**src/rtl/menu_uart_pkg.sv**
```systemverilog
// -----------------------------------------------------------------------------
// menu_uart_pkg
// Shared definitions for the menu -> Arduino UART link.
//   - tx_state_e : transmitter FSM states (IDLE, START, DATA, STOP)
//   - FRAME_W / SEL_W / VAL_W : frame and field widths
//   - *_LSB / RSV_BIT : bit positions of the fields inside the frame byte
//   - calc_div() / DEFAULT_DIV : clock cycles per UART bit (truncated)
//   - pack_frame() : builds the frame byte from the menu group and position
// -----------------------------------------------------------------------------
package menu_uart_pkg;

   typedef enum logic [1:0] {
      ST_IDLE  = 2'd0,
      ST_START = 2'd1,
      ST_DATA  = 2'd2,
      ST_STOP  = 2'd3
   } tx_state_e;

   localparam int FRAME_W = 8;
   localparam int SEL_W   = 3;
   localparam int VAL_W   = 4;

   // Frame layout: [7] reserved (always 0), [6:4] menu group, [3:0] position
   localparam int VAL_LSB = 0;
   localparam int SEL_LSB = VAL_LSB + VAL_W;
   localparam int RSV_BIT = SEL_LSB + SEL_W;

   // Cycles per bit; integer division truncates, which is the intended rounding.
   function automatic int calc_div(input int clk_freq, input int baud);
      return clk_freq / baud;
   endfunction

   localparam int DEFAULT_DIV = calc_div(50000000, 9600);

   function automatic logic [FRAME_W-1:0] pack_frame(
      input logic [SEL_W-1:0] sel,
      input logic [VAL_W-1:0] val
   );
      logic [FRAME_W-1:0] f;
      f = '0;
      f[SEL_LSB +: SEL_W] = sel;
      f[VAL_LSB +: VAL_W] = val;
      f[RSV_BIT]          = 1'b0;
      return f;
   endfunction

endpackage

```
**src/rtl/baud_counter.sv**
```systemverilog
// -----------------------------------------------------------------------------
// baud_counter
// Free-running modulo-DIV counter that paces one UART bit period.
// Ports:
//   clock : system clock, rising edge
//   reset : asynchronous, active-low reset (count returns to 0)
//   clear : synchronous restart; next count is 0
//   tick  : high while the count equals DIV-1 (last cycle of a bit period)
// -----------------------------------------------------------------------------
module baud_counter #(
   parameter int DIV = 8
) (
   input  logic clock,
   input  logic reset,
   input  logic clear,
   output logic tick
);

   localparam int CNT_W = (DIV > 1) ? $clog2(DIV) : 1;
   localparam logic [CNT_W-1:0] CNT_LAST = CNT_W'(DIV - 1);

   logic [CNT_W-1:0] cnt_q;
   logic [CNT_W-1:0] cnt_d;

   always_comb begin
      cnt_d = cnt_q + 1'b1;
      // Explicit wrap: DIV need not be a power of two.
      if (clear || (cnt_q == CNT_LAST)) begin
         cnt_d = '0;
      end
   end

   always_ff @(posedge clock or negedge reset) begin
      if (!reset) begin
         cnt_q <= '0;
      end else begin
         cnt_q <= cnt_d;
      end
   end

   assign tick = (cnt_q == CNT_LAST);

endmodule

```
**src/rtl/menu_arduino_tx.sv**
```systemverilog
// -----------------------------------------------------------------------------
// menu_arduino_tx
// Sends the current menu selection to the Arduino as one 8N1 UART byte
// {0, menu_sel, menu_value} whenever the pair differs from the last byte sent,
// after reset, or on a force_send pulse.
// Ports:
//   clock      : system clock, rising edge
//   reset      : asynchronous, active-low reset (aborts any frame, line high)
//   menu_sel   : menu group currently shown (3 bits)
//   menu_value : encoded position within the group (4 bits)
//   force_send : one-cycle resend request, honoured only while idle
//   tx         : UART line, idle high
//   busy       : high from first start-bit cycle to last stop-bit cycle
//   sent       : one-cycle pulse on the final cycle of the last stop bit
// -----------------------------------------------------------------------------
module menu_arduino_tx
   import menu_uart_pkg::*;
#(
   parameter int CLK_FREQ  = 50000000,
   parameter int BAUD      = 9600,
   parameter int STOP_BITS = 1
) (
   input  logic             clock,
   input  logic             reset,
   input  logic [SEL_W-1:0] menu_sel,
   input  logic [VAL_W-1:0] menu_value,
   input  logic             force_send,
   output logic             tx,
   output logic             busy,
   output logic             sent
);

   localparam int DIV = calc_div(CLK_FREQ, BAUD);

   // Stop-bit index is one bit wide; its terminal value depends on STOP_BITS.
   localparam logic STOP_LAST = (STOP_BITS >= 2) ? 1'b1 : 1'b0;
   localparam logic [2:0] LAST_BIT = 3'(FRAME_W - 1);

   tx_state_e          state_q,  state_d;
   logic [FRAME_W-1:0] shift_q,  shift_d;
   logic [FRAME_W-1:0] last_q,   last_d;
   logic               boot_q,   boot_d;
   logic [2:0]         idx_q,    idx_d;
   logic               stop_q,   stop_d;

   logic [FRAME_W-1:0] frame;
   logic               trigger;
   logic               tick;
   logic               cnt_clear;

   assign frame   = pack_frame(menu_sel, menu_value);
   assign trigger = (frame != last_q) || force_send || boot_q;

   // Counter sits at 0 while idle and restarts on every state change so each
   // state's first bit gets a full DIV cycles.
   assign cnt_clear = (state_q == ST_IDLE) || (state_d != state_q);

   baud_counter #(
      .DIV (DIV)
   ) u_baud (
      .clock (clock),
      .reset (reset),
      .clear (cnt_clear),
      .tick  (tick)
   );

   // Next-state and datapath
   always_comb begin
      state_d = state_q;
      shift_d = shift_q;
      last_d  = last_q;
      boot_d  = boot_q;
      idx_d   = idx_q;
      stop_d  = stop_q;

      case (state_q)
         ST_IDLE: begin
            if (trigger) begin
               shift_d = frame;
               last_d  = frame;
               boot_d  = 1'b0;
               state_d = ST_START;
            end
         end

         ST_START: begin
            if (tick) begin
               idx_d   = '0;
               state_d = ST_DATA;
            end
         end

         ST_DATA: begin
            if (tick) begin
               shift_d = shift_q >> 1;
               if (idx_q == LAST_BIT) begin
                  stop_d  = 1'b0;
                  state_d = ST_STOP;
               end else begin
                  idx_d = idx_q + 3'd1;
               end
            end
         end

         ST_STOP: begin
            if (tick) begin
               if (stop_q == STOP_LAST) begin
                  state_d = ST_IDLE;
               end else begin
                  stop_d = 1'b1;
               end
            end
         end

         default: begin
            state_d = ST_IDLE;
         end
      endcase
   end

   // Outputs decode registered state only, so reset drives them at once.
   always_comb begin
      tx   = 1'b1;
      busy = (state_q != ST_IDLE);
      sent = 1'b0;
      case (state_q)
         ST_START: tx = 1'b0;
         ST_DATA:  tx = shift_q[0];
         ST_STOP:  sent = tick && (stop_q == STOP_LAST);
         default:  tx = 1'b1;
      endcase
   end

   always_ff @(posedge clock or negedge reset) begin
      if (!reset) begin
         state_q <= ST_IDLE;
         shift_q <= '0;
         last_q  <= '0;
         boot_q  <= 1'b1;
         idx_q   <= '0;
         stop_q  <= 1'b0;
      end else begin
         state_q <= state_d;
         shift_q <= shift_d;
         last_q  <= last_d;
         boot_q  <= boot_d;
         idx_q   <= idx_d;
         stop_q  <= stop_d;
      end
   end

endmodule

```
**config.mk**
```make
export PLATFORM = asap7
export DESIGN_NAME = menu_arduino_tx
export DESIGN_NICKNAME = d
export VERILOG_FILES = /design/src/rtl/menu_uart_pkg.sv /design/src/rtl/baud_counter.sv /design/src/rtl/menu_arduino_tx.sv
export SDC_FILE = /design/constraint.sdc
export NUM_CORES = 1
export LEC_CHECK = 0
export BUFFER_PORTS_ARGS = -buffer_cell BUFx2_ASAP7_75t_R
export CAP_MARGIN = 40
export CORE_MARGIN = 0.75
export CORE_UTILIZATION = 55
export CORNER = BC
export CTS_BUF_LIST = BUFx16f_ASAP7_75t_R
export CTS_CLUSTER_DIAMETER = 10
export DETAILED_ROUTE_END_ITERATION = 8
export HOLD_SLACK_MARGIN = 3.0
export MAX_ROUTING_LAYER = M5
export PLACE_DENSITY = 0.75
export SYNTH_ARGS = -nofsm -noshare
export SYNTH_HDL_FRONTEND = slang
export SYNTH_SLANG_ARGS = --single-unit
```
**constraint.sdc**
```tcl
# times in ps, capacitances in fF
create_clock -name clock -period 280 [get_ports clock]
set_input_delay 28 -clock clock [delete_from_list [all_inputs] [get_ports clock]]
set_output_delay 28 -clock clock [all_outputs]
set_load 1 [all_outputs]
```
**asap7_excerpts/config.mk**
```make
# From asap7/config.mk (excerpt)
# The design's config.mk overrides what is set with ?=.
export DONT_USE_CELLS          = *x1p*_ASAP7* *xp*_ASAP7*
export DONT_USE_CELLS          += SDF* ICG*
export IO_PLACER_H             ?= M4
export IO_PLACER_V             ?= M5
export PLACE_DENSITY ?= 0.60
export MIN_ROUTING_LAYER       ?= M2
export MIN_CLK_ROUTING_LAYER   ?= M4
export MAX_ROUTING_LAYER       ?= M7
```
**asap7_excerpts/tech.lef**
```lef
# From asap7/lef/asap7_tech_1x_201209.lef (excerpt)
LAYER M2
  TYPE ROUTING ;
  DIRECTION HORIZONTAL ;
  WIDTH 0.018 ;
  PITCH 0.045 0.036 ;
END M2
LAYER M3
  TYPE ROUTING ;
  DIRECTION VERTICAL ;
  PITCH 0.036 ;
  WIDTH 0.018 ;
END M3
LAYER M4
  TYPE ROUTING ;
  DIRECTION HORIZONTAL ;
  PITCH 0.048 ;
  WIDTH 0.024 ;
END M4
LAYER M5
  TYPE ROUTING ;
  DIRECTION VERTICAL ;
  PITCH 0.048 ;
  WIDTH 0.024 ;
END M5
LAYER M6
  TYPE ROUTING ;
  DIRECTION HORIZONTAL ;
  PITCH 0.064 ;
  WIDTH 0.032 ;
END M6
LAYER M7
  TYPE ROUTING ;
  DIRECTION VERTICAL ;
  PITCH 0.064 ;
  WIDTH 0.032 ;
  TYPE ROUTING ;
  DIRECTION VERTICAL ;
END M7
# From asap7/lef/asap7sc7p5t_28_R_1x_220121a.lef (excerpt)
SITE asap7sc7p5t
  CLASS CORE ;
  SIZE 0.054 BY 0.270 ;
END asap7sc7p5t
```
**asap7_excerpts/setRC.tcl**
```tcl
# From asap7/setRC.tcl (excerpt)
# Resistance in kohm and capacitance in fF, per um of wire. Final timing uses extracted values instead.
set_layer_rc -layer M2 -resistance 4.62311E-02 -capacitance 1.84542E-01
set_layer_rc -layer M3 -resistance 3.63251E-02 -capacitance 1.53955E-01
set_layer_rc -layer M4 -resistance 2.03083E-02 -capacitance 1.89434E-01
set_layer_rc -layer M5 -resistance 1.93005E-02 -capacitance 1.71593E-01
set_layer_rc -layer M6 -resistance 1.18619E-02 -capacitance 1.76146E-01
set_layer_rc -layer M7 -resistance 1.25311E-02 -capacitance 1.47030E-01
set_wire_rc -signal -resistance 3.23151E-02 -capacitance 1.73323E-01
set_wire_rc -clock -resistance 5.13971E-02 -capacitance 1.44549E-01
```
**asap7_excerpts/cells.lib**
```liberty
/* Parts of the Liberty data used for synthesis and timing (excerpt, values as in the source).
   Cells: for some kinds of gate, the type with the most instances after synthesis (run 1). It also
   covers part of the worst setup path after layout (run 1). Delay tables are given for some arcs of
   that path, cut to the rows and columns near its slews and loads. Units and nominal conditions,
   the same in each file, are given once. Everything else is left out. */
/* asap7/lib/NLDM/asap7sc7p5t_INVBUF_RVT_FF_nldm_220122.lib.gz */
library (asap7sc7p5t_INVBUF_RVT_FF_nldm_211120) {
  delay_model : table_lookup;
  capacitive_load_unit (1,ff);
  leakage_power_unit : "1pW";
  time_unit : "1ps";
  voltage_unit : "1V";
  nom_temperature : 0;
  nom_voltage : 0.77;
  operating_conditions (PVT_0P77V_0C) {
    process : 1;
    temperature : 0;
    voltage : 0.77;
  }
  lu_table_template (delay_template_7x7_x1) {
    variable_1 : input_net_transition;
    variable_2 : total_output_net_capacitance;
  }
  cell (BUFx2_ASAP7_75t_R) {
    area : 0.0729;
    pin (Y) {
      direction : output;
      function : "A";
      timing () {
        related_pin : "A";
        timing_sense : positive_unate;
        timing_type : combinational;
        cell_rise (delay_template_7x7_x1) {
          index_1 ("5, 10");
          index_2 ("1.44, 2.88");
          values ( \
            "12.833, 15.1458", \
            "14.375, 16.6819" \
          );
        }
      }
    }
    pin (A) {
      direction : input;
      capacitance : 0.577042;
    }
  }
  cell (INVx1_ASAP7_75t_R) {
    area : 0.04374;
    leakage_power () {
      value : 32.6162;
    }
    pin (Y) {
      direction : output;
      function : "!A";
    }
    pin (A) {
      direction : input;
      capacitance : 0.683716;
    }
  }
}
/* asap7/lib/NLDM/asap7sc7p5t_SIMPLE_RVT_FF_nldm_211120.lib.gz */
library (asap7sc7p5t_SIMPLE_RVT_FF_nldm_250407) {
  lu_table_template (delay_template_7x7) {
    variable_1 : input_net_transition;
    variable_2 : total_output_net_capacitance;
  }
  cell (AND2x2_ASAP7_75t_R) {
    area : 0.08748;
    pin (Y) {
      direction : output;
      function : "(A * B)";
      timing () {
        related_pin : "B";
        timing_sense : positive_unate;
        timing_type : combinational;
        cell_rise (delay_template_7x7) {
          index_1 ("10, 20, 40");
          index_2 ("1.44, 2.88");
          values ( \
            "16.0074, 18.5079", \
            "18.674, 21.1732", \
            "22.2, 24.7497" \
          );
        }
      }
    }
    pin (A) {
      direction : input;
      capacitance : 0.565527;
    }
    pin (B) {
      direction : input;
      capacitance : 0.577011;
    }
  }
  cell (NAND2x1_ASAP7_75t_R) {
    area : 0.08748;
    cell_leakage_power : 73.0228;
    leakage_power () {
      value : 73.0228;
    }
    pin (Y) {
      direction : output;
      function : "(!A) + (!B)";
    }
    pin (A) {
      direction : input;
      capacitance : 1.07898;
    }
    pin (B) {
      direction : input;
      capacitance : 1.08055;
    }
  }
  cell (NOR2x1_ASAP7_75t_R) {
    area : 0.08748;
    pin (Y) {
      direction : output;
      function : "(!A * !B)";
      timing () {
        related_pin : "B";
        timing_sense : negative_unate;
        timing_type : combinational;
        cell_rise (delay_template_7x7) {
          index_1 ("10, 20");
          index_2 ("2.88, 5.76");
          values ( \
            "13.2457, 20.7021", \
            "16.3684, 23.8618" \
          );
        }
      }
    }
    pin (A) {
      direction : input;
      capacitance : 1.08944;
    }
    pin (B) {
      direction : input;
      capacitance : 1.10419;
    }
  }
  cell (OR2x6_ASAP7_75t_R) {
    area : 0.17496;
    pin (Y) {
      direction : output;
      function : "(A) + (B)";
      timing () {
        related_pin : "B";
        timing_sense : positive_unate;
        timing_type : combinational;
        cell_fall (delay_template_7x7) {
          index_1 ("20, 40, 80");
          index_2 ("11.52, 23.04");
          values ( \
            "27.1993, 32.7001", \
            "31.1491, 36.7153", \
            "36.9886, 42.6791" \
          );
        }
      }
    }
    pin (A) {
      direction : input;
      capacitance : 1.11296;
    }
    pin (B) {
      direction : input;
      capacitance : 1.10821;
    }
  }
}
/* asap7/lib/NLDM/asap7sc7p5t_SEQ_RVT_FF_nldm_220123.lib */
library (asap7sc7p5t_SEQ_RVT_FF_nldm_220123) {
  lu_table_template (delay_template_7x7) {
    variable_1 : input_net_transition;
    variable_2 : total_output_net_capacitance;
  }
  cell (DFFASRHQNx1_ASAP7_75t_R) {
    area : 0.37908;
    leakage_power () {
      value : 190.671;
    }
    pin (QN) {
      direction : output;
      function : "IQN";
      timing () {
        related_pin : "CLK";
        timing_sense : non_unate;
        timing_type : rising_edge;
        cell_fall (delay_template_7x7) {
          index_1 ("5, 10");
          index_2 ("2.88, 5.76");
          values ( \
            "46.7566, 56.3899", \
            "48.2945, 57.9249" \
          );
        }
      }
    }
    pin (CLK) {
      direction : input;
      capacitance : 0.503152;
    }
    pin (D) {
      direction : input;
      capacitance : 0.623429;
    }
    pin (RESETN) {
      direction : input;
      capacitance : 0.802909;
    }
    pin (SETN) {
      direction : input;
      capacitance : 1.16446;
    }
    ff (IQN,IQNN) {
      clear : "!SETN";
      clocked_on : "CLK";
      next_state : "!D";
      preset : "!RESETN";
    }
  }
}
```
Use of the excerpt's cells after synthesis (run 1).
Instances and area: DFFASRHQNx1 (count 33, area 12.510 µm²); INVx1 (count 18, area 0.787 µm²); NAND2x1 (count 17, area 1.487 µm²); AND2x2 (count 7, area 0.612 µm²); NOR2x1 (count 3, area 0.262 µm²); BUFx2 (count 2, area 0.146 µm²); types not in the excerpt (28) (count 83, area 9.404 µm²); all cells (count 163, area 25.209 µm²).

Worst setup path after layout (run 1), arc by arc. With extracted wires. A load is pins plus wire; the timer also models wire resistance, so a delay can differ from the table's value at that load.

Path kind: register to output. Clock arrival at the launching flip-flop: 30.7 ps.

Arc by arc: DFFASRHQNx1 (timing arc CLK -> QN, edges rise -> fall, input wire delay 0.0 ps, input transition 7.8 ps, load capacitance 4.66 fF, cell delay 53.3 ps); OR3x2 (timing arc A -> Y, edges fall -> fall, input wire delay 0.5 ps, input transition 37.6 ps, load capacitance 3.29 fF, cell delay 35.2 ps); OR5x1 (timing arc E -> Y, edges fall -> fall, input wire delay 0.2 ps, input transition 15.6 ps, load capacitance 3.42 fF, cell delay 42.9 ps); OR2x6 (timing arc B -> Y, edges fall -> fall, input wire delay 0.3 ps, input transition 26.2 ps, load capacitance 12.43 fF, cell delay 28.1 ps); NOR2x1 (timing arc B -> Y, edges fall -> rise, input wire delay 2.0 ps, input transition 18.8 ps, load capacitance 3.40 fF, cell delay 17.2 ps); AND2x2 (timing arc B -> Y, edges rise -> rise, input wire delay 0.2 ps, input transition 28.0 ps, load capacitance 0.70 fF, cell delay 18.8 ps); BUFx2 (timing arc A -> Y, edges rise -> rise, input wire delay 0.1 ps, input transition 6.7 ps, load capacitance 1.17 fF, cell delay 12.9 ps).

Data arrival time: 242.5 ps. Data required time: 252.0 ps. Path slack: 9.5 ps.

==> results of run 1 <==
cell type report:
cell class	count	area [sq um]
tie	33	1.44
inverter	18	0.787
clock buffer	5	1.60
timing repair buffer	13	0.962
clock inverter	3	0.175
fill	216	13.2
multi-input combinational	108	11.7
sequential	33	12.5
tap	48	1.40
per-layer routing:
layer	global-route usage	vias to the layer above	routed length, microns
M7	-	-	0
M5	0.0266	0	9
M3	0.155	68	199
M2	0.188	966	157
M6	-	0	0
M4	0.0246	11	28
M1	-	622	-
per-stage QoR:
stage / power, uW / area, sq um / setup WS [ps] / std cells / utilization
2_1_floorplan: 126 / 26.6 / 54.4 / 195 / -
3_3_place_gp: 135 / 28.7 / 39.3 / 253 / 0.656
3_5_place_dp: 135 / 28.7 / 33.4 / 253 / 0.656
4_1_cts: 380 / 30.6 / 10.3 / 261 / 0.699
5_1_grt: 389 / 30.6 / 2.68 / 261 / 0.699
6_report: 377 / 30.6 / 9.51 / 261 / 0.699
cells in the mapped netlist (all sizes together) (3+ instances only):
master / count / share of area
AND2: 8 / 0.030
AND3: 13 / 0.046
AO21: 4 / 0.014
BUF: 3 / 0.010
DFFASRHQN: 33 / 0.50
INV: 18 / 0.031
NAND2: 17 / 0.059
NOR2: 3 / 0.010
OA21: 13 / 0.053
OAI21: 4 / 0.019
OR2: 5 / 0.019
OR3: 13 / 0.049
OR4: 4 / 0.017
OR5: 3 / 0.014
XOR2: 6 / 0.038
state kept, by name, indices dropped and copies added, names as in the netlist:
signal / flops
last_q: 7
shift_q: 7
state_q: 2
u_baud.cnt_q: 13
idx_q: 3
boot_q: 1
path summary, 6_finish.rpt:
path                                          to  slack (ps)  cells past startpoint
worst max-delay path                        sent          10                      6
worst min-delay path                  state_q[1]          13                      1
worst max register to register  u_baud.cnt_q[11]          45                      5
worst min register to register            boot_q          41                      1
max in group asynchronous                 boot_q         220                      1
min in group clock                    shift_q[6]          14                      2
kinds of logic (layout without fill, tap and decap cells):
kind of cell / count (synthesis) / after routing
other: 1 / 33
XOR/XNOR: 8 / 8
AO/OA/AOI/OAI: 31 / 31
flip-flops: 33 / 33
AND/OR/NAND/NOR: 69 / 69
buffers and inverters: 21 / 39
power groups by stage:
stage          registers [uW]  clock network (uW)  logic [uW]
3_5_place_dp              115                   0        19.8
2_1_floorplan             115                   0        11.7
3_3_place_gp              115                   0        19.8
5_1_grt                   113                 254        21.5
4_1_cts                   113                 246        19.9
6_report                  113                 244        20.0
placed cells by master, fill, tap and decap left out, drive strengths merged, types with 2 or more instances in the layout:
master	count
DFFASRHQN	33
TIEHI	33
INV	21
BUF	18
NAND2	17
OA21	13
AND3	13
OR3	13
AND2	8
XOR2	6
OR2	5
OAI21	4
AO21	4
OR4	4
OR5	3
NOR2	3
AND4	2
XNOR2	2
AOI21	2
OA221	2
==> run summary, run 1 <==
number of global-route vias before repair -> 1546
layout cell share with drive strength beyond 1 -> 0.315
slowest stage delay, CP -> 53 ps
CTS Buf Count -> 5
fin crit share -> 0.966
RSZ-0062 raised after global routing -> no
Clock Skews -> 1.95 ps
nets@finish -> 222
DP Wirelength -> 278 microns
Die ar. -> 68.4 sq um
crit path kind -> reg -> out
sw frac -> 0.243
Synth Area per Inst -> 0.155 sq um
Top FF cell, synth -> DFFASRHQNx1
RR Startpoint -> u_baud.cnt_q[1]
Initial Util -> 0.576
Gate Count Post-Synth -> 163
Final Hold Fails -> 0
Synth Cell Area -> 25.2 sq um
Synth cell types -> 34
chip height -> 8.27 microns
initial drt markers -> 36
WL/cell -> 1.51 microns
Max-Cap Viols -> 0
Worst path slowest cell -> DFFASRHQNx1
Clk pwr share -> 0.647
first-pass iteration count of the detailed router -> 3
Pins Over Slew Limit -> 0
hold_ws -> 13.2 ps
antenna viol nets, final -> 0
Worst-Skew Late Latency -> 31 ps
CTS tree -> built
Area growth syn-to-layout -> 21.3%
post-synthesis adder-cell area fraction -> 0
P_sw -> 91.6 uW
worst slew pin tran -> 115 ps
Synth Register Bits -> 33
I/O pin cnt -> 13
combinational cell fraction of total power -> 0.053
Static Leak -> 0.0160 uW
clock root buffer -> BUFx16f
status -> completed
critical-path cell list -> OR3x2 > OR5x1 > OR2x6 > NOR2x1 > AND2x2 > BUFx2
fmax -> 3700 MHz
core area -> 43.7 sq um
die width -> 8.27 microns
sequential area share after synthesis -> 0.496
startpoint class of the critical path -> flip-flop
Post-Route WL -> 394 microns
internal power -> 285 uW
total gr overflow -> 0
element type at the critical path end -> output port
CP top delay family -> simple AND/OR/NAND/NOR gates
Clk pin slew, worst setup/hold paths -> 8 ps
Pwr per Cell Area -> 12300 nW/um^2
# diodes -> 0
Compound-Gate Fraction of Synth Area -> 0.151
Vias -> 1667
Worst EP required -> 252 ps
GP Congestion -> 0.567
warnings from Yosys -> 1
worst path bufs/invs -> 1
Buffers on Ports -> 12
Final min period -> 270 ps
Flop pwr share -> 0.300
simple-gate share of the synthesized area -> 0.259
Residual DRC -> 0
Crit. Startpoint -> u_baud.cnt_q[0]
Std-Cell Rows -> 24
setup_tns -> 0 ps
Worst Hold Class -> in -> async
Via density -> 6.39
clock sink total -> 33
Post-CTS Hold Fix Bufs -> 0
Total GRT Usage -> 0.105
post_cts resized -> 1
largest family of logic cells by synthesized area -> simple AND/OR/NAND/NOR gates
CTS H-Tree Depth -> 2
final setup vio count -> 0
Synth async-reset ratio -> 1.00
CP arrival -> 242 ps
first-pass GRT wire length -> 689 microns
post-synthesis xor/xnor area fraction -> 0.0509
largest net degree at the start of global routing -> 34
Slew Limit Headroom -> 0.640
Setup Buffers After CTS -> 0
maximum vdd drop -> 0.00380 V
Worst Path Max Fanout -> 13
Max Buffers Root-to-Sink -> 2
Note: power is estimated with default switching activity, not from simulation.
==> inputs of run 2 (changes only) <==
--- a/config.mk
+++ b/config.mk
@@ -7,7 +7,6 @@
 export LEC_CHECK = 0
 export BUFFER_PORTS_ARGS = -buffer_cell BUFx2_ASAP7_75t_R
 export CAP_MARGIN = 40
-export CORE_MARGIN = 0.75
 export CORE_UTILIZATION = 55
 export CORNER = BC
 export CTS_BUF_LIST = BUFx16f_ASAP7_75t_R
==> run 2 against run 1 <==
Effect of this change:
- maximum frequency shrank 0.53%
- combinational power is essentially flat
- sequential share of layout area is essentially flat
- clock power is essentially flat
- sequential cell count is the same
- critical path type unchanged
- critical endpoint unchanged
==> run summary, run 2 (same netlist as run 1, synthesis figures left out) <==
Flop pwr share -> 0.301 (was 0.300)
GRT busiest layer -> M2 (unchanged)
most frequent cells in the layout -> DFFASRHQNx1 (33), TIEHIx1 (33), INVx1 (19) (was DFFASRHQNx1 (33), TIEHIx1 (33), INVx1 (18))
initial drt markers -> 25 (was 36)
M3 wire length -> 205 microns (was 199 microns)
number of global-route vias before repair -> 1593 (was 1546)
fmax -> 3680 MHz (was 3700 MHz)
chip height -> 8.77 microns (was 8.27 microns)
multi-input logic area -> 11.6 sq um (was 11.7 sq um)
sw frac -> 0.242 (was 0.243)
Hold Path Sink -> shift_q[6]
Worst Hold Depth -> 2
Clk pwr share -> 0.646 (was 0.647)
Reg area -> 12.5 sq um (unchanged)
Post-Route WL -> 398 microns (was 394 microns)
combinational cell fraction of total power -> 0.053 (about the same)
Max-Cap Viols -> 0 (unchanged)
Pwr per Cell Area -> 12300 nW/um^2 (about the same)
fin crit share -> 0.971 (was 0.966)
layout cell share with drive strength beyond 1 -> 0.313 (was 0.315)
max reg flops -> 13 (unchanged)
clock root buffer -> BUFx16f (unchanged)
clock sink total -> 33 (unchanged)
Final Hold Fails -> 0 (unchanged)
element type at the critical path end -> output port (unchanged)
Slew Limit Headroom -> 0.654 (was 0.640)
# fillers -> 223 (was 216)
status -> completed (unchanged)
Non-Filler Instances -> 262 (was 261)
RSZ-0062 raised after global routing -> no (unchanged)
Via density -> 6.09 (was 6.39)
Residual DRC -> 0 (unchanged)
P_sw -> 91.0 uW (was 91.6 uW)
WL/cell -> 1.52 microns (was 1.51 microns)
nets@finish -> 223 (was 222)
worst reg-to-reg path cell count -> 6 (was 5)
Worst-Skew Late Latency -> 31 ps (about the same)
crit path kind -> reg -> out (unchanged)
Hold Crit Start -> menu_sel[2]
antenna viol nets, final -> 0 (unchanged)
biggest regs -> u_baud.cnt_q x13, last_q x7, shift_q x7 (unchanged)
total gr overflow -> 0 (unchanged)
wire length on M2 -> 158 microns (was 157 microns)
Worst Hold Class -> in -> reg (was in -> async)
Reg2Reg Setup Slack -> 43 ps (was 45 ps)
RR Startpoint -> u_baud.cnt_q[0] (was u_baud.cnt_q[1])
final setup vio count -> 0 (unchanged)
DP Wirelength -> 283 microns (was 278 microns)
grt M4 use -> 0.0161 (was 0.0246)
Worst Path Max Fanout -> 13 (unchanged)
GP Congestion -> 0.579 (was 0.567)
M4 WL post-DR -> 22 microns (was 28 microns)
Max Buffers Root-to-Sink -> 2 (unchanged)
Area growth syn-to-layout -> 21.4% (was 21.3%)
CTS H-Tree Depth -> 2 (unchanged)
Clk pin slew, worst setup/hold paths -> 8 ps (about the same)
internal power -> 286 uW (was 285 uW)
Std-Cell Rows -> 24 (unchanged)
Pins Over Slew Limit -> 0 (unchanged)
Initial Util -> 0.581 (was 0.576)
Worst EP required -> 252 ps (about the same)
worst slew pin tran -> 111 ps (was 115 ps)
Buffers on Ports -> 12 (unchanged)
Die ar. -> 76.9 sq um (was 68.4 sq um)
M2 Track Usage GR -> 0.152 (was 0.188)
I/O pin cnt -> 13 (unchanged)
Static Leak -> 0.0160 uW (about the same)
Inst Count DP -> 253 (unchanged)
startpoint class of the critical path -> flip-flop (unchanged)
largest net degree at the start of global routing -> 34 (unchanged)
Global Route M3 Usage -> 0.141 (was 0.155)
Final min period -> 272 ps (was 270 ps)
setup_tns -> 0 ps (unchanged)
CTS tree -> built (unchanged)
Clock Skews -> 1.92 ps (was 1.95 ps)
r2r endpoint -> u_baud.cnt_q[11] (unchanged)
CTS Buf Count -> 5 (unchanged)
first-pass iteration count of the detailed router -> 2 (was 3)
# diodes -> 0 (unchanged)
core area -> 43.4 sq um (was 43.7 sq um)
die width -> 8.77 microns (was 8.27 microns)
Top reg by flops -> u_baud.cnt_q (unchanged)
CP arrival -> 244 ps (was 242 ps)
maximum vdd drop -> 0.00418 V (was 0.00380 V)
first-pass GRT wire length -> 683 microns (was 689 microns)
Total GRT Usage -> 0.0901 (was 0.105)
Vias -> 1595 (was 1667)
-- run 2: per-stage QoR --
step | total power, uW | instance area (sq um) | hold WS (ps) | utilization | setup WS [ps]
final | 377 | 30.6 | 14.1 | 0.705 | 8.06
after global routing | 387 | 30.6 | 14.5 | 0.705 | 1.38
after CTS | 380 | 30.5 | 14.0 | 0.703 | 0.393
after detailed placement | 135 | 28.7 | 39.6 | 0.662 | 35.4
after global placement | 135 | 28.7 | 40.2 | 0.662 | 39.3
after floorplan | 126 | 26.6 | 2.21 | - | 54.4
-- run 2: layout make-up --
class	count	area share
clock buffer	5	0.0524
clock inverter	3	0.00572
inverter	18	0.0257
multi-input combinational	108	0.380
sequential	33	0.409
tap	48	0.0457
tie	33	0.0472
timing repair buffer	14	0.0343
-- run 2: power groups by stage --
stage                     sequential [uW]  clock, uW  combinational [uW]
after CTS                             113        246                19.9
after detailed placement              115          0                19.9
after floorplan                       115          0                11.7
after global placement                115          0                19.8
after global routing                  113        253                21.2
final                                 113        243                20.0
-- run 2: how the worst max path moves through the flow --
stage	start	to	slack [ps]
2_1_floorplan	u_baud.cnt_q[0]	sent	54
3_3_place_gp	u_baud.cnt_q[0]	sent	39
3_5_place_dp	u_baud.cnt_q[0]	sent	35
4_1_cts	u_baud.cnt_q[0]	sent	0.4
5_1_grt	u_baud.cnt_q[1]	sent	1
6_report	u_baud.cnt_q[1]	sent	8
-- run 2: timing repair --
| item | CTS | global route |
|---|---|---|
| setup endpoints to repair | 0 | 1 |
| resized for setup | 0 | 1 |
| hold endpoints to repair | 0 | 0 |
| hold buffers | 0 | 0 |
| setup buffers | 0 | 1 |
-- run 2: worst max-delay path: stages, from the launching register on --
cell,delay [ps]
DFFASRHQNx1,50
OR3x2,32
OR5x1,41
OR2x4,36
NOR2x1,19
AND2x2,19
BUFx2,13
-- run 2: routing by layer --
metal,part of all wire,up-vias
M4,0.055,11
M6,0,0
M1,-,624
M2,0.40,896
M5,0.028,0
M3,0.52,64
M7,0,-
==> inputs of run 3 (changes only) <==
--- a/config.mk
+++ b/config.mk
@@ -15,6 +15,7 @@
 export HOLD_SLACK_MARGIN = 3.0
 export MAX_ROUTING_LAYER = M5
 export PLACE_DENSITY = 0.75
+export SETUP_SLACK_MARGIN = 20.0
 export SYNTH_ARGS = -nofsm -noshare
 export SYNTH_HDL_FRONTEND = slang
 export SYNTH_SLANG_ARGS = --single-unit
==> run 3 against run 2 <==
Effect of this change:
- non-clock buffer count up 2
- critical path depth did not move
- sequential share of layout area shrank 0.31 points
- first-iteration DRC count is 24% lower
- hold slack lost 0.11 ps
- sequential power is essentially flat
- maximum frequency rose by 9.1%
- via count increased by 0.94%
- core utilization up 0.54 points
- final area rose by 0.76%
- clock power about the same
- combinational power hardly changed
- critical endpoint unchanged
==> run summary, run 3 (same netlist as run 1, synthesis figures left out) <==
startpoint class of the critical path -> flip-flop (unchanged)
first-pass iteration count of the detailed router -> 4 (was 2)
Worst EP required -> 252 ps (about the same)
nets@finish -> 225 (was 223)
Reg area -> 12.5 sq um (unchanged)
Worst Hold Class -> in -> reg (unchanged)
Post-CTS Hold Fix Bufs -> 0 (unchanged)
Max Buffers Root-to-Sink -> 2 (unchanged)
CTS Buf Count -> 5 (unchanged)
I/O pin cnt -> 13 (unchanged)
# fillers -> 221 (was 223)
Vias -> 1610 (was 1595)
Area growth syn-to-layout -> 22.3% (was 21.4%)
Buffers on Ports -> 12 (unchanged)
number of global-route vias before repair -> 1601 (was 1593)
max reg flops -> 13 (unchanged)
most frequent cells in the layout -> DFFASRHQNx1 (33), TIEHIx1 (33), INVx1 (19) (unchanged)
# diodes -> 0 (unchanged)
fin crit share -> 0.891 (was 0.971)
Clk pin slew, worst setup/hold paths -> 8 ps (about the same)
element type at the critical path end -> output port (unchanged)
largest net degree at the start of global routing -> 34 (unchanged)
CTS H-Tree Depth -> 2 (unchanged)
total gr overflow -> 0 (unchanged)
Pins Over Slew Limit -> 0 (unchanged)
biggest regs -> u_baud.cnt_q x13, last_q x7, shift_q x7 (unchanged)
initial drt markers -> 19 (was 25)
Total GRT Usage -> 0.0910 (was 0.0901)
RSZ-0062 raised after global routing -> no (unchanged)
CTS tree -> built (unchanged)
CP arrival -> 221 ps (was 244 ps)
Die ar. -> 76.9 sq um (unchanged)
GP Congestion -> 0.579 (unchanged)
final setup vio count -> 0 (unchanged)
Static Leak -> 0.0164 uW (was 0.0160 uW)
Non-Filler Instances -> 264 (was 262)
Worst Path Max Fanout -> 13 (unchanged)
Clock Skews -> 1.96 ps (was 1.92 ps)
crit path kind -> reg -> out (unchanged)
chip height -> 8.77 microns (unchanged)
clock sink total -> 33 (unchanged)
first-pass GRT wire length -> 692 microns (was 683 microns)
core area -> 43.4 sq um (unchanged)
Final Hold Fails -> 0 (unchanged)
worst slew pin tran -> 109 ps (was 111 ps)
clock root buffer -> BUFx16f (unchanged)
Via density -> 6.10 (was 6.09)
Worst-Skew Late Latency -> 31 ps (about the same)
antenna viol nets, final -> 0 (unchanged)
total chip power -> 377 uW (about the same)
Top reg by flops -> u_baud.cnt_q (unchanged)
layout cell share with drive strength beyond 1 -> 0.319 (was 0.313)
die width -> 8.77 microns (unchanged)
Slew Limit Headroom -> 0.659 (was 0.654)
WL/cell -> 1.52 microns (about the same)
Pwr per Cell Area -> 12200 nW/um^2 (was 12300 nW/um^2)
Max-Cap Viols -> 0 (unchanged)
Final min period -> 249 ps (was 272 ps)
post-layout util -> 0.711 (was 0.705)
multi-input logic area -> 11.7 sq um (was 11.6 sq um)
Post-Route WL -> 401 microns (was 398 microns)
Residual DRC -> 0 (unchanged)
DP Wirelength -> 283 microns (unchanged)
status -> completed (unchanged)
Std-Cell Rows -> 24 (unchanged)
maximum vdd drop -> 0.00418 V (about the same)
fmax -> 4010 MHz (was 3680 MHz)
setup_tns -> 0 ps (unchanged)
Inst Count DP -> 253 (unchanged)
Initial Util -> 0.581 (unchanged)
-- run 3: layer usage --
metal  GRT usage  share of wire  wire, microns  vias to the layer above
M5        0.0286          0.030             12                        0
M4        0.0155          0.070             28                       14
M6             -              0              0                        0
M2         0.154           0.39            158                      891
M1             -              -              -                      628
M7             -              0              0                        -
M3         0.142           0.50            202                       77
-- run 3: path summary, 6_finish.rpt --
check                                      from          endpoint  slack, ps  depth (start not counted)
worst min register to register           boot_q            boot_q         41                          1
worst max-delay path            u_baud.cnt_q[2]              sent         31                          6
worst min-delay path                menu_sel[2]        shift_q[6]         14                          2
worst max register to register  u_baud.cnt_q[1]  u_baud.cnt_q[11]         38                          6
min in group asynchronous                 reset          idx_q[1]         15                          1
max in group asynchronous                 reset            boot_q        219                          1
-- run 3: power breakdown --
group	total, uW	switching [uW]	leakage, uW	internal [uW]
registers	113	1.16	0.00351	112
logic	20.0	12.2	0.0111	7.82
clock network	244	78.1	0.00173	166
total	377	91.4	0.0164	286
-- run 3: critical path, stage by stage, from the launching register on --
cell and delay, ps:
DFFASRHQNx1 42, OR3x2 31, OR5x1 37, OR2x6 28, NOR2x1 18, AND2x2 19, BUFx2 13
-- run 3: cell type report --
class                   instances  area share
multi-input cells             108       0.379
flip-flops and latches         33       0.406
clock buffers                   5      0.0520
clock inverters                 3     0.00567
repair buffers                 16      0.0397
tie cells                      33      0.0468
inverters                      18      0.0255
well taps                      48      0.0454
-- run 3: what timing repair did --
| item | in CTS | in global routing |
|---|---|---|
| setup buffers | 3 | 0 |
| gates resized for setup | 1 | 0 |
| pin swaps | 0 | 1 |
| endpoints found under the setup margin | 1 | 1 |
-- run 3: per-stage QoR --
step	area (sq um)	hold slack (ps)	setup WS (ps)
6_report	30.8	14.0	30.6
5_1_grt	30.8	14.5	24.8
4_1_cts	30.8	14.0	27.5
3_5_place_dp	28.7	39.6	35.4
3_3_place_gp	28.7	40.2	39.3
2_1_floorplan	26.6	2.21	54.4
